--- src/rtl/systolic_feeder_2x2_if.sv ---
// Bundle between the 2x2 systolic feeder and its driver/array edge.
// Carries matrix writes and start in; status pulses and skewed streams out.
interface systolic_feeder_2x2_if #(
   parameter int W = 8
);
   logic         wr_en;
   logic         wr_sel;
   logic [1:0]   wr_addr;
   logic [W-1:0] wr_data;
   logic         start;
   logic         busy;
   logic         done;
   logic         pe_clr;
   logic         valid;
   logic [W-1:0] a_row0;
   logic [W-1:0] a_row1;
   logic [W-1:0] b_col0;
   logic [W-1:0] b_col1;

   modport master (
      output wr_en, wr_sel, wr_addr, wr_data, start,
      input  busy, done, pe_clr, valid,
      input  a_row0, a_row1, b_col0, b_col1
   );

   modport slave (
      input  wr_en, wr_sel, wr_addr, wr_data, start,
      output busy, done, pe_clr, valid,
      output a_row0, a_row1, b_col0, b_col1
   );
endinterface

--- src/rtl/systolic_feeder_2x2.sv ---
// Edge driver for a 2x2 output-stationary MAC array: stores A/B, clears,
// streams skewed rows/cols, pulses done. Ports: clk, reset, bus (slave).
// Option macro FEEDER_DOUBLE_BUF_EN: shadow/active banks for A and B.
module systolic_feeder_2x2 #(
   parameter int W = 8
) (
   input logic              clk,
   input logic              reset,
   systolic_feeder_2x2_if.slave bus
);

   typedef enum logic [1:0] {IDLE, CLR, FEED, DRAIN} state_t;

   state_t state_q, state_d;
   logic [1:0] f_q, f_d;

   // element index is {row, col}
   logic [3:0][W-1:0] a_q, a_d;
   logic [3:0][W-1:0] b_q, b_d;

   logic         busy_q, busy_d;
   logic         done_q, done_d;
   logic         clr_q, clr_d;
   logic         valid_q, valid_d;
   logic [W-1:0] a0_q, a0_d, a1_q, a1_d;
   logic [W-1:0] b0_q, b0_d, b1_q, b1_d;

   logic accept;
   assign accept = (state_q == IDLE) && bus.start;

   always_comb begin
      state_d = state_q;
      f_d     = f_q;
      unique case (state_q)
         IDLE:    if (bus.start) state_d = CLR;
         CLR: begin
            state_d = FEED;
            f_d     = 2'd0;
         end
         FEED: begin
            f_d = f_q + 2'd1;
            if (f_q == 2'd3) state_d = DRAIN;
         end
         DRAIN:   state_d = IDLE;
         default: state_d = IDLE;
      endcase
   end

`ifdef FEEDER_DOUBLE_BUF_EN
   logic [3:0][W-1:0] sa_q, sa_d;
   logic [3:0][W-1:0] sb_q, sb_d;

   // the copy takes the merged shadow so a same-cycle write is included
   always_comb begin
      sa_d = sa_q;
      sb_d = sb_q;
      if (bus.wr_en) begin
         if (bus.wr_sel) sb_d[bus.wr_addr] = bus.wr_data;
         else            sa_d[bus.wr_addr] = bus.wr_data;
      end
      a_d = a_q;
      b_d = b_q;
      if (accept) begin
         a_d = sa_d;
         b_d = sb_d;
      end
   end

   always_ff @(posedge clk or posedge reset) begin
      if (reset) begin
         sa_q <= '0;
         sb_q <= '0;
      end else begin
         sa_q <= sa_d;
         sb_q <= sb_d;
      end
   end
`else
   always_comb begin
      a_d = a_q;
      b_d = b_q;
      if (bus.wr_en && state_q == IDLE) begin
         if (bus.wr_sel) b_d[bus.wr_addr] = bus.wr_data;
         else            a_d[bus.wr_addr] = bus.wr_data;
      end
   end
`endif

   // outputs are registered, so decode from the state being entered
   always_comb begin
      busy_d  = (state_d != IDLE);
      clr_d   = (state_d == CLR);
      valid_d = (state_d == FEED);
      done_d  = (state_q == DRAIN);
      a0_d    = '0;
      a1_d    = '0;
      b0_d    = '0;
      b1_d    = '0;
      if (state_d == FEED) begin
         unique case (f_d)
            2'd0: begin
               a0_d = a_q[0];
               b0_d = b_q[0];
            end
            2'd1: begin
               a0_d = a_q[1];
               a1_d = a_q[2];
               b0_d = b_q[2];
               b1_d = b_q[1];
            end
            2'd2: begin
               a1_d = a_q[3];
               b1_d = b_q[3];
            end
            default: ;
         endcase
      end
   end

   always_ff @(posedge clk or posedge reset) begin
      if (reset) begin
         state_q <= IDLE;
         f_q     <= '0;
         a_q     <= '0;
         b_q     <= '0;
         busy_q  <= 1'b0;
         done_q  <= 1'b0;
         clr_q   <= 1'b0;
         valid_q <= 1'b0;
         a0_q    <= '0;
         a1_q    <= '0;
         b0_q    <= '0;
         b1_q    <= '0;
      end else begin
         state_q <= state_d;
         f_q     <= f_d;
         a_q     <= a_d;
         b_q     <= b_d;
         busy_q  <= busy_d;
         done_q  <= done_d;
         clr_q   <= clr_d;
         valid_q <= valid_d;
         a0_q    <= a0_d;
         a1_q    <= a1_d;
         b0_q    <= b0_d;
         b1_q    <= b1_d;
      end
   end

   assign bus.busy   = busy_q;
   assign bus.done   = done_q;
   assign bus.pe_clr = clr_q;
   assign bus.valid  = valid_q;
   assign bus.a_row0 = a0_q;
   assign bus.a_row1 = a1_q;
   assign bus.b_col0 = b0_q;
   assign bus.b_col1 = b1_q;

endmodule

--- src/flat_wrapper.sv ---
// flat-port wrapper written by rule: the top's interface ports become plain ports
module systolic_feeder_2x2_flat 
#(
   parameter int W = 8
)
  (clk, reset, bus_wr_en, bus_wr_sel, bus_wr_addr, bus_wr_data, bus_start, bus_busy, bus_done, bus_pe_clr, bus_valid, bus_a_row0, bus_a_row1, bus_b_col0, bus_b_col1);
  systolic_feeder_2x2_if #(.W(W)) bus_i ();
  input logic clk;
  input logic reset;
  input wire logic [$bits(bus_i.wr_en)-1:0] bus_wr_en;
  input wire logic [$bits(bus_i.wr_sel)-1:0] bus_wr_sel;
  input wire logic [$bits(bus_i.wr_addr)-1:0] bus_wr_addr;
  input wire logic [$bits(bus_i.wr_data)-1:0] bus_wr_data;
  input wire logic [$bits(bus_i.start)-1:0] bus_start;
  output wire logic [$bits(bus_i.busy)-1:0] bus_busy;
  output wire logic [$bits(bus_i.done)-1:0] bus_done;
  output wire logic [$bits(bus_i.pe_clr)-1:0] bus_pe_clr;
  output wire logic [$bits(bus_i.valid)-1:0] bus_valid;
  output wire logic [$bits(bus_i.a_row0)-1:0] bus_a_row0;
  output wire logic [$bits(bus_i.a_row1)-1:0] bus_a_row1;
  output wire logic [$bits(bus_i.b_col0)-1:0] bus_b_col0;
  output wire logic [$bits(bus_i.b_col1)-1:0] bus_b_col1;
  assign bus_i.wr_en = bus_wr_en;
  assign bus_i.wr_sel = bus_wr_sel;
  assign bus_i.wr_addr = bus_wr_addr;
  assign bus_i.wr_data = bus_wr_data;
  assign bus_i.start = bus_start;
  assign bus_busy = bus_i.busy;
  assign bus_done = bus_i.done;
  assign bus_pe_clr = bus_i.pe_clr;
  assign bus_valid = bus_i.valid;
  assign bus_a_row0 = bus_i.a_row0;
  assign bus_a_row1 = bus_i.a_row1;
  assign bus_b_col0 = bus_i.b_col0;
  assign bus_b_col1 = bus_i.b_col1;
  systolic_feeder_2x2 #(.W(W)) u_core (.clk(clk), .reset(reset), .bus(bus_i));
endmodule
--- config.mk ---
export PLATFORM = ihp-sg13g2
export DESIGN_NAME = systolic_feeder_2x2_flat
export DESIGN_NICKNAME = d
export VERILOG_FILES = /design/src/rtl/systolic_feeder_2x2_if.sv /design/src/rtl/systolic_feeder_2x2.sv /design/src/flat_wrapper.sv
export SDC_FILE = /design/constraint.sdc
export NUM_CORES = 1
export LEC_CHECK = 0
export ABC_AREA = 1
export BUFFER_PORTS_ARGS = -buffer_cell sg13g2_buf_2
export CELL_PAD_IN_SITES_DETAIL_PLACEMENT = 0
export CELL_PAD_IN_SITES_GLOBAL_PLACEMENT = 2
export CORE_ASPECT_RATIO = 1.75
export CORE_MARGIN = 25
export CORE_UTILIZATION = 43
export DETAILED_ROUTE_END_ITERATION = 16
export GPL_TIMING_DRIVEN = 0
export PLACE_DENSITY_LB_ADDON = 0.1
export SLEW_MARGIN = 5
export SYNTH_ARGS = -nofsm -noshare
export SYNTH_HDL_FRONTEND = slang
export SYNTH_SLANG_ARGS = --single-unit
--- constraint.sdc ---
create_clock -name clk -period 4.42 [get_ports clk]
set_input_delay 1.105 -clock clk [delete_from_list [all_inputs] [get_ports clk]]
set_output_delay 1.105 -clock clk [all_outputs]
set_load 0.03 [all_outputs]
==> results of run 1 <==
[Yosys cell counts]
master	count
buf_2	3
nand4_1	1
dfrbpq_1	104
inv_2	2
xnor2_1	1
nand2_1	72
a21oi_1	33
o21ai_1	64
buf_4	19
nor2b_1	3
nor2_1	5
nand3_1	74
nand2_2	3
and3_1	1
buf_8	10
nor2_2	1
a21oi_2	1
inv_1	17
[cell usage in the layout (no fill, tap or decap), drive strengths merged]
cell type and count:
nand3 74, dfrbpq 104, buf 142, nor2 6, and3 1, xnor2 1
nand4 1, nor2b 3, o21ai 64, a21oi 34, nand2 75, inv 27
[through the flow]
step | cells | hold slack [ps] | worst slack [ps] | util | area [µm²]
finish | 532 | 285 | 2500 | 0.525 | 9530
global route | 532 | 299 | 2460 | 0.525 | 9530
CTS | 532 | 290 | 2500 | 0.525 | 9530
detailed placement | 507 | 281 | 2190 | 0.481 | 8740
global placement | 464 | 277 | 620 | 0.464 | 8430
floorplan | 414 | 267 | 1320 | - | 7970
[area by class of cell]
| type | count | area (µm²) | share of cell area |
|---|---|---|---|
| plain buffers | 32 | 539 | 0.0565 |
| clock buffers | 17 | 749 | 0.0786 |
| clock inverters | 8 | 43.5 | 0.00457 |
| inverters | 19 | 107 | 0.0112 |
| multi-input cells | 259 | 2230 | 0.234 |
| flip-flops and latches | 104 | 5090 | 0.534 |
| repair buffers | 93 | 766 | 0.0803 |
[metal layers]
metal | vias to the layer above | part of all wire
Metal1 | 1721 | -
Metal2 | 1602 | 0.57
Metal3 | 25 | 0.42
Metal4 | 0 | 0.0090
Metal5 | - | 0
[sequential cells by signal, indices dropped and copies added (netlist names)]
| name | count |
|---|---|
| u_core.bus.busy | 1 |
| u_core.a_q | 32 |
| u_core.bus.pe_clr | 1 |
| u_core.bus.b_col1 | 8 |
| u_core.bus.valid | 1 |
| u_core.f_q | 2 |
| u_core.bus.done | 1 |
| u_core.bus.a_row0 | 8 |
| u_core.b_q | 32 |
| u_core.bus.b_col0 | 8 |
| u_core.bus.a_row1 | 8 |
| u_core.state_q | 2 |
[worst min-delay path: stages (launching register included)]
cell,delay (ps)
dfrbpq_1,180
nand2_1,40
o21ai_1,40
[final timing paths]
path | from | to | slack (ps) | cells after the start
max in group clk | bus_wr_en | u_core.a_q[8] | 2610 | 8
worst max-delay path | reset | u_core.bus.a_row0[0] | 2500 | 6
worst min register to register | u_core.b_q[12] | u_core.b_q[12] | 280 | 2
worst max register to register | u_core.state_q[0] | u_core.bus.b_col0[3] | 2790 | 9
worst min-delay path | u_core.b_q[12] | u_core.b_q[12] | 280 | 2
min in group asynchronous | reset | u_core.state_q[1] | 1330 | 4
[logic make-up after synthesis]
family	count (synthesis)	synth area share
AND/OR/NAND/NOR	160	0.166
flip-flops	104	0.639
AO/OA/AOI/OAI	98	0.112
buffers and inverters	51	0.0810
XOR/XNOR	1	0.00182
[power groups by stage]
stage	combinational, mW	clock, mW	sequential, mW
global route	1.29	0.863	1.96
floorplan	0.629	0	2.06
finish	1.18	0.816	1.94
global placement	1.11	0	1.95
CTS	1.19	0.827	1.94
detailed placement	1.18	0	1.95
==> impl_metrics.json, run 1 <==
{
  "failed_checks": "max-fanout violations",
  "grt.metal2_usage": 0.182,
  "grtUsagemetal4": 0,
  "cts_root_buf": "buf_8",
  "crit_path_cell_trace": "buf_2 -> inv_1 -> buf_1 -> buf_1 -> buf_1 -> buf_1",
  "cp-end-kind": "asynchronous set/reset pin",
  "slowest_stage": "buf_1",
  "taps": 0,
  "die_w_um": 153,
  "synth_area_per_cell_um2": 19.3,
  "hold_violations": 0,
  "wl_metal4_um": 151,
  "clock_skew_ps": 5.66,
  "chipHeight_um": 230,
  "drc": 0,
  "antenna_cells": 0,
  "layout-drive-gt1-share": 0.199,
  "design.portCount": 51,
  "metal3WireLength_um": 7060,
  "finalNetCount": 541,
  "drv_slew": 0,
  "cts-resized-gates": 0,
  "start_util": 0.439,
  "arrival_ps": 2030,
  "seqPwrFrac": 0.493,
  "setup.worst_path.class": "input port to asynchronous set/reset pin",
  "grt_pass1_wl_um": 25400,
  "layout_min_cycle_time_ps": 1920,
  "wl_metal2_um": 9530,
  "critPathBufInv": 6,
  "startpoint_type": "input port",
  "drv_cap": 0,
  "powerDensity_nw_per_um2": 412,
  "nFillCells": 1031,
  "drv_fanout": 1,
  "fmax_ghz": 0.521,
  "avgRoutedWirePerCell_um": 31.5,
  "vias_per_cell": 6.29,
  "synth.distinct_cells": 18,
  "area_delta_synth_final_pct": 19.5,
  "synth.top_cell.area_share": 0.639,
  "cts_tree": "done",
  "ys.warnings.count": 1,
  "clock_latency_ps": 300,
  "grtUsageTotal": 0.0673,
  "busiest_layer": "Metal2",
  "syn_area_um2": 7970,
  "place_congestion": 0.500,
  "power.switching_mw": 1.11,
  "ys_seq_area_frac": 0.639,
  "power_leakage_nw": 597,
  "p_comb_frac": 0.300,
  "cts_max_level": 4,
  "drt-pass1-iter-count": 4,
  "clock_sink_count": 104,
  "grt_max_degree": 17,
  "postCtsSetupBuffers": 0,
  "dp_hpwl_um": 12600,
  "cts_made_buffers": 17,
  "place.port_buffers": 50,
  "num_rows": 47,
  "hp-class": "register to register",
  "crit_path_frequent_cell": "buf_1",
  "synth_seq_cells": 104,
  "worst_pin_slew_ps": 291,
  "grt_overflow": 0,
  "num_vias": 3348,
  "postCtsHoldBufs": 0,
  "path_max_fanout": 8,
  "period_share": 0.434,
  "first_global_vias": 3505,
  "timing.slew.headroom": 0.884,
  "synth_top_cell_by_area": "dfrbpq_1",
  "synthCells": 414,
  "crit_required_ps": 4540,
  "power_mw": 3.93,
  "drtIter0Drc": 174,
  "rsz0062_at_grt": "false",
  "antenna_found_initial": 0,
  "core_um2": 18200,
  "grt_util_metal3": 0.0983,
  "clock_path_buffers": 2,
  "critPathMaxStageDelay_ps": 260,
  "p_clk_frac": 0.208,
  "dieArea_um2": 35200,
  "synth_fp_nets": 429,
  "fin_tns_setup_ps": 0,
  "synth_area_leaders": "dfrbpq_1 64%, nand3_1 8.4%, o21ai_1 7.3%",
  "internal-power_mw": 2.82,
  "detail-route-antenna-nets": 0,
  "p_sw_frac": 0.282,
  "path_delay_family": "buffers and inverters",
  "cts.clk_slew.worst_paths_ps": 30,
  "setup_violations": 0,
  "finalWirelength_um": 16700,
  "status": "finished, violations left",
  "vdd_drop_max_mv": 6.93
}
(Power assumes the default switching activity.)
==> run 2, diff against run 1 <==
--- a/config.mk
+++ b/config.mk
@@ -11,7 +11,7 @@
 export CELL_PAD_IN_SITES_GLOBAL_PLACEMENT = 2
 export CORE_ASPECT_RATIO = 1.75
 export CORE_MARGIN = 25
-export CORE_UTILIZATION = 43
+export CORE_UTILIZATION = 40
 export DETAILED_ROUTE_END_ITERATION = 16
 export GPL_TIMING_DRIVEN = 0
 export PLACE_DENSITY_LB_ADDON = 0.1
==> constraint.sdc (replaced) <==
create_clock -name clk -period 1.9 [get_ports clk]
set_input_delay 0.475 -clock clk [delete_from_list [all_inputs] [get_ports clk]]
set_output_delay 0.475 -clock clk [all_outputs]
set_load 0.03 [all_outputs]
==> impl_metrics.json, run 2 (synthesized netlist as in run 1, its figures left out) <==
{
  "status": "finished, violations left",
  "failed_checks": "max-fanout violations",
  "fmax_ghz": 0.620,
  "drv_cap": 0,
  "drtIter0Drc": 132,
  "startpoint_type": "register",
  "metal3WireLength_um": 7190,
  "critPathBufInv": 5,
  "grt.metal2_usage": 0.173,
  "critPathMaxStageDelay_ps": 230,
  "slowest_stage": "buf_1",
  "nFillCells": 1176,
  "powerDensity_nw_per_um2": 959,
  "path_depth": 9,
  "vias_per_cell": 6.32,
  "cp-end-kind": "register",
  "grtUsageTotal": 0.0652,
  "timing.final.ws_setup_ps": 287,
  "p_sw_frac": 0.281,
  "rsz0062_at_grt": "false",
  "wl_metal4_um": 368,
  "power_leakage_nw": 687,
  "hold_violations": 0,
  "cts_root_buf": "buf_8",
  "dp_hpwl_um": 12700,
  "timing.slew.headroom": 0.875,
  "final_common_cell": "dfrbpq_1",
  "busiest_layer": "Metal2",
  "clock_latency_ps": 300,
  "layout-drive-gt1-share": 0.202,
  "top_regs": "u_core.a_q (32), u_core.b_q (32)",
  "dieArea_um2": 37100,
  "layout_min_cycle_time_ps": 1610,
  "detail-route-antenna-nets": 0,
  "power.switching_mw": 2.56,
  "hold_depth": 2,
  "cts_max_level": 4,
  "start_util": 0.406,
  "drv_fanout": 1,
  "setup_violations": 0,
  "antenna_cells": 0,
  "first_global_vias": 3514,
  "dp_slack_ps": 238,
  "grt_pass1_wl_um": 25500,
  "arrival_ps": 1780,
  "core_um2": 19600,
  "reg2reg_depth": 9,
  "finalNetCount": 538,
  "vdd_drop_max_mv": 6.98,
  "grtUsagemetal4": 0.000248,
  "fin_util": 0.484,
  "final_cells": 529,
  "crit_path_frequent_cell": "buf_1",
  "clock_skew_ps": 3.89,
  "clock_sink_count": 104,
  "drt-pass1-iter-count": 4,
  "finalWirelength_um": 17000,
  "grt_overflow": 0,
  "cts.clk_slew.worst_paths_ps": 30,
  "chipHeight_um": 237,
  "postCtsHoldBufs": 0,
  "wl_metal2_um": 9490,
  "avgRoutedWirePerCell_um": 32.2,
  "layout.cells.most_common_list": "104 x dfrbpq_1, 74 x nand3_1, 72 x nand2_1",
  "crit_required_ps": 2070,
  "die_w_um": 157,
  "grt_max_degree": 17,
  "drv_slew": 0,
  "place.port_buffers": 50,
  "cts-resized-gates": 0,
  "drc": 0,
  "place_congestion": 0.504,
  "taps": 0,
  "p_clk_frac": 0.208,
  "worst_pin_slew_ps": 314,
  "antenna_found_initial": 0,
  "postCtsSetupBuffers": 0,
  "cts_made_buffers": 17,
  "hp-class": "register to register",
  "internal-power_mw": 6.56,
  "whs_ps": 288,
  "seqPwrFrac": 0.493,
  "path_max_fanout": 8,
  "grt_util_metal3": 0.0964,
  "period_share": 0.849,
  "design.portCount": 51,
  "p_comb_frac": 0.298,
  "clock_path_buffers": 2,
  "cts_tree": "done",
  "dpl.cell_count": 504,
  "num_vias": 3343,
  "setup.worst_path.class": "register to register",
  "num_rows": 49,
  "crit_path_cell_trace": "inv_2 -> nand4_1 -> nand2_2 -> buf_4 -> buf_1 -> buf_8 -> buf_1 -> nand3_1 -> a21oi_1",
  "area_delta_synth_final_pct": 19.3,
  "path_delay_family": "buffers and inverters"
}
==> run 2: cell types whose count changed in the layout (fill, tap and decap cells not counted) <==
| cell | before | now |
|---|---|---|
| inv_2 | 2 | 3 |
| inv_1 | 25 | 24 |
| buf_1 | 43 | 40 |
==> run 2: path summary, 6_finish.rpt <==
check                           slack (ps)               from              endpoint
worst min register to register         290     u_core.a_q[29]        u_core.a_q[29]
min in group asynchronous              560              reset  u_core.bus.b_col0[3]
worst max-delay path                   290  u_core.state_q[0]  u_core.bus.a_row1[4]
max in group asynchronous              580              reset       u_core.bus.busy
worst max register to register         290  u_core.state_q[0]  u_core.bus.a_row1[4]
worst min-delay path                   290     u_core.a_q[29]        u_core.a_q[29]
==> run 2: layout make-up <==
cell class,instances,area [µm²],area share
Buffer,32,539,0.0566
Clock buffer,17,749,0.0788
Clock inverter,8,43.5,0.00458
Inverter,19,109,0.0114
Multi-Input combinational cell,259,2230,0.235
Sequential cell,104,5090,0.536
Timing Repair Buffer,90,744,0.0782
==> run 2: power by group through the flow <==
stage	registers, mW	logic [mW]	clock network, mW
2_1_floorplan	4.78	1.46	0
3_3_place_gp	4.52	2.57	0
3_5_place_dp	4.53	2.76	0
4_1_cts	4.50	2.78	1.94
5_1_grt	4.56	3.00	2.01
6_report	4.50	2.72	1.90
==> run 2: routing by layer <==
| layer | share of wire | up-vias |
|---|---|---|
| Metal1 | - | 1711 |
| Metal2 | 0.56 | 1581 |
| Metal3 | 0.42 | 51 |
| Metal4 | 0.022 | 0 |
| Metal5 | 0 | - |
==> run 2: per-stage QoR <==
step	TNS (ps)	cell area, µm²	power (mW)
after detailed placement	0	8720	7.29
after global routing	0	9510	9.57
after CTS	0	9510	9.21
after global placement	-9580	8430	7.09
after floorplan	0	7980	6.24
final	0	9510	9.12
==> run 2: worst min-delay path, stage by stage, from the launching register on <==
cell	delay [ps]
dfrbpq_1	170
nand2_1	40
o21ai_1	40
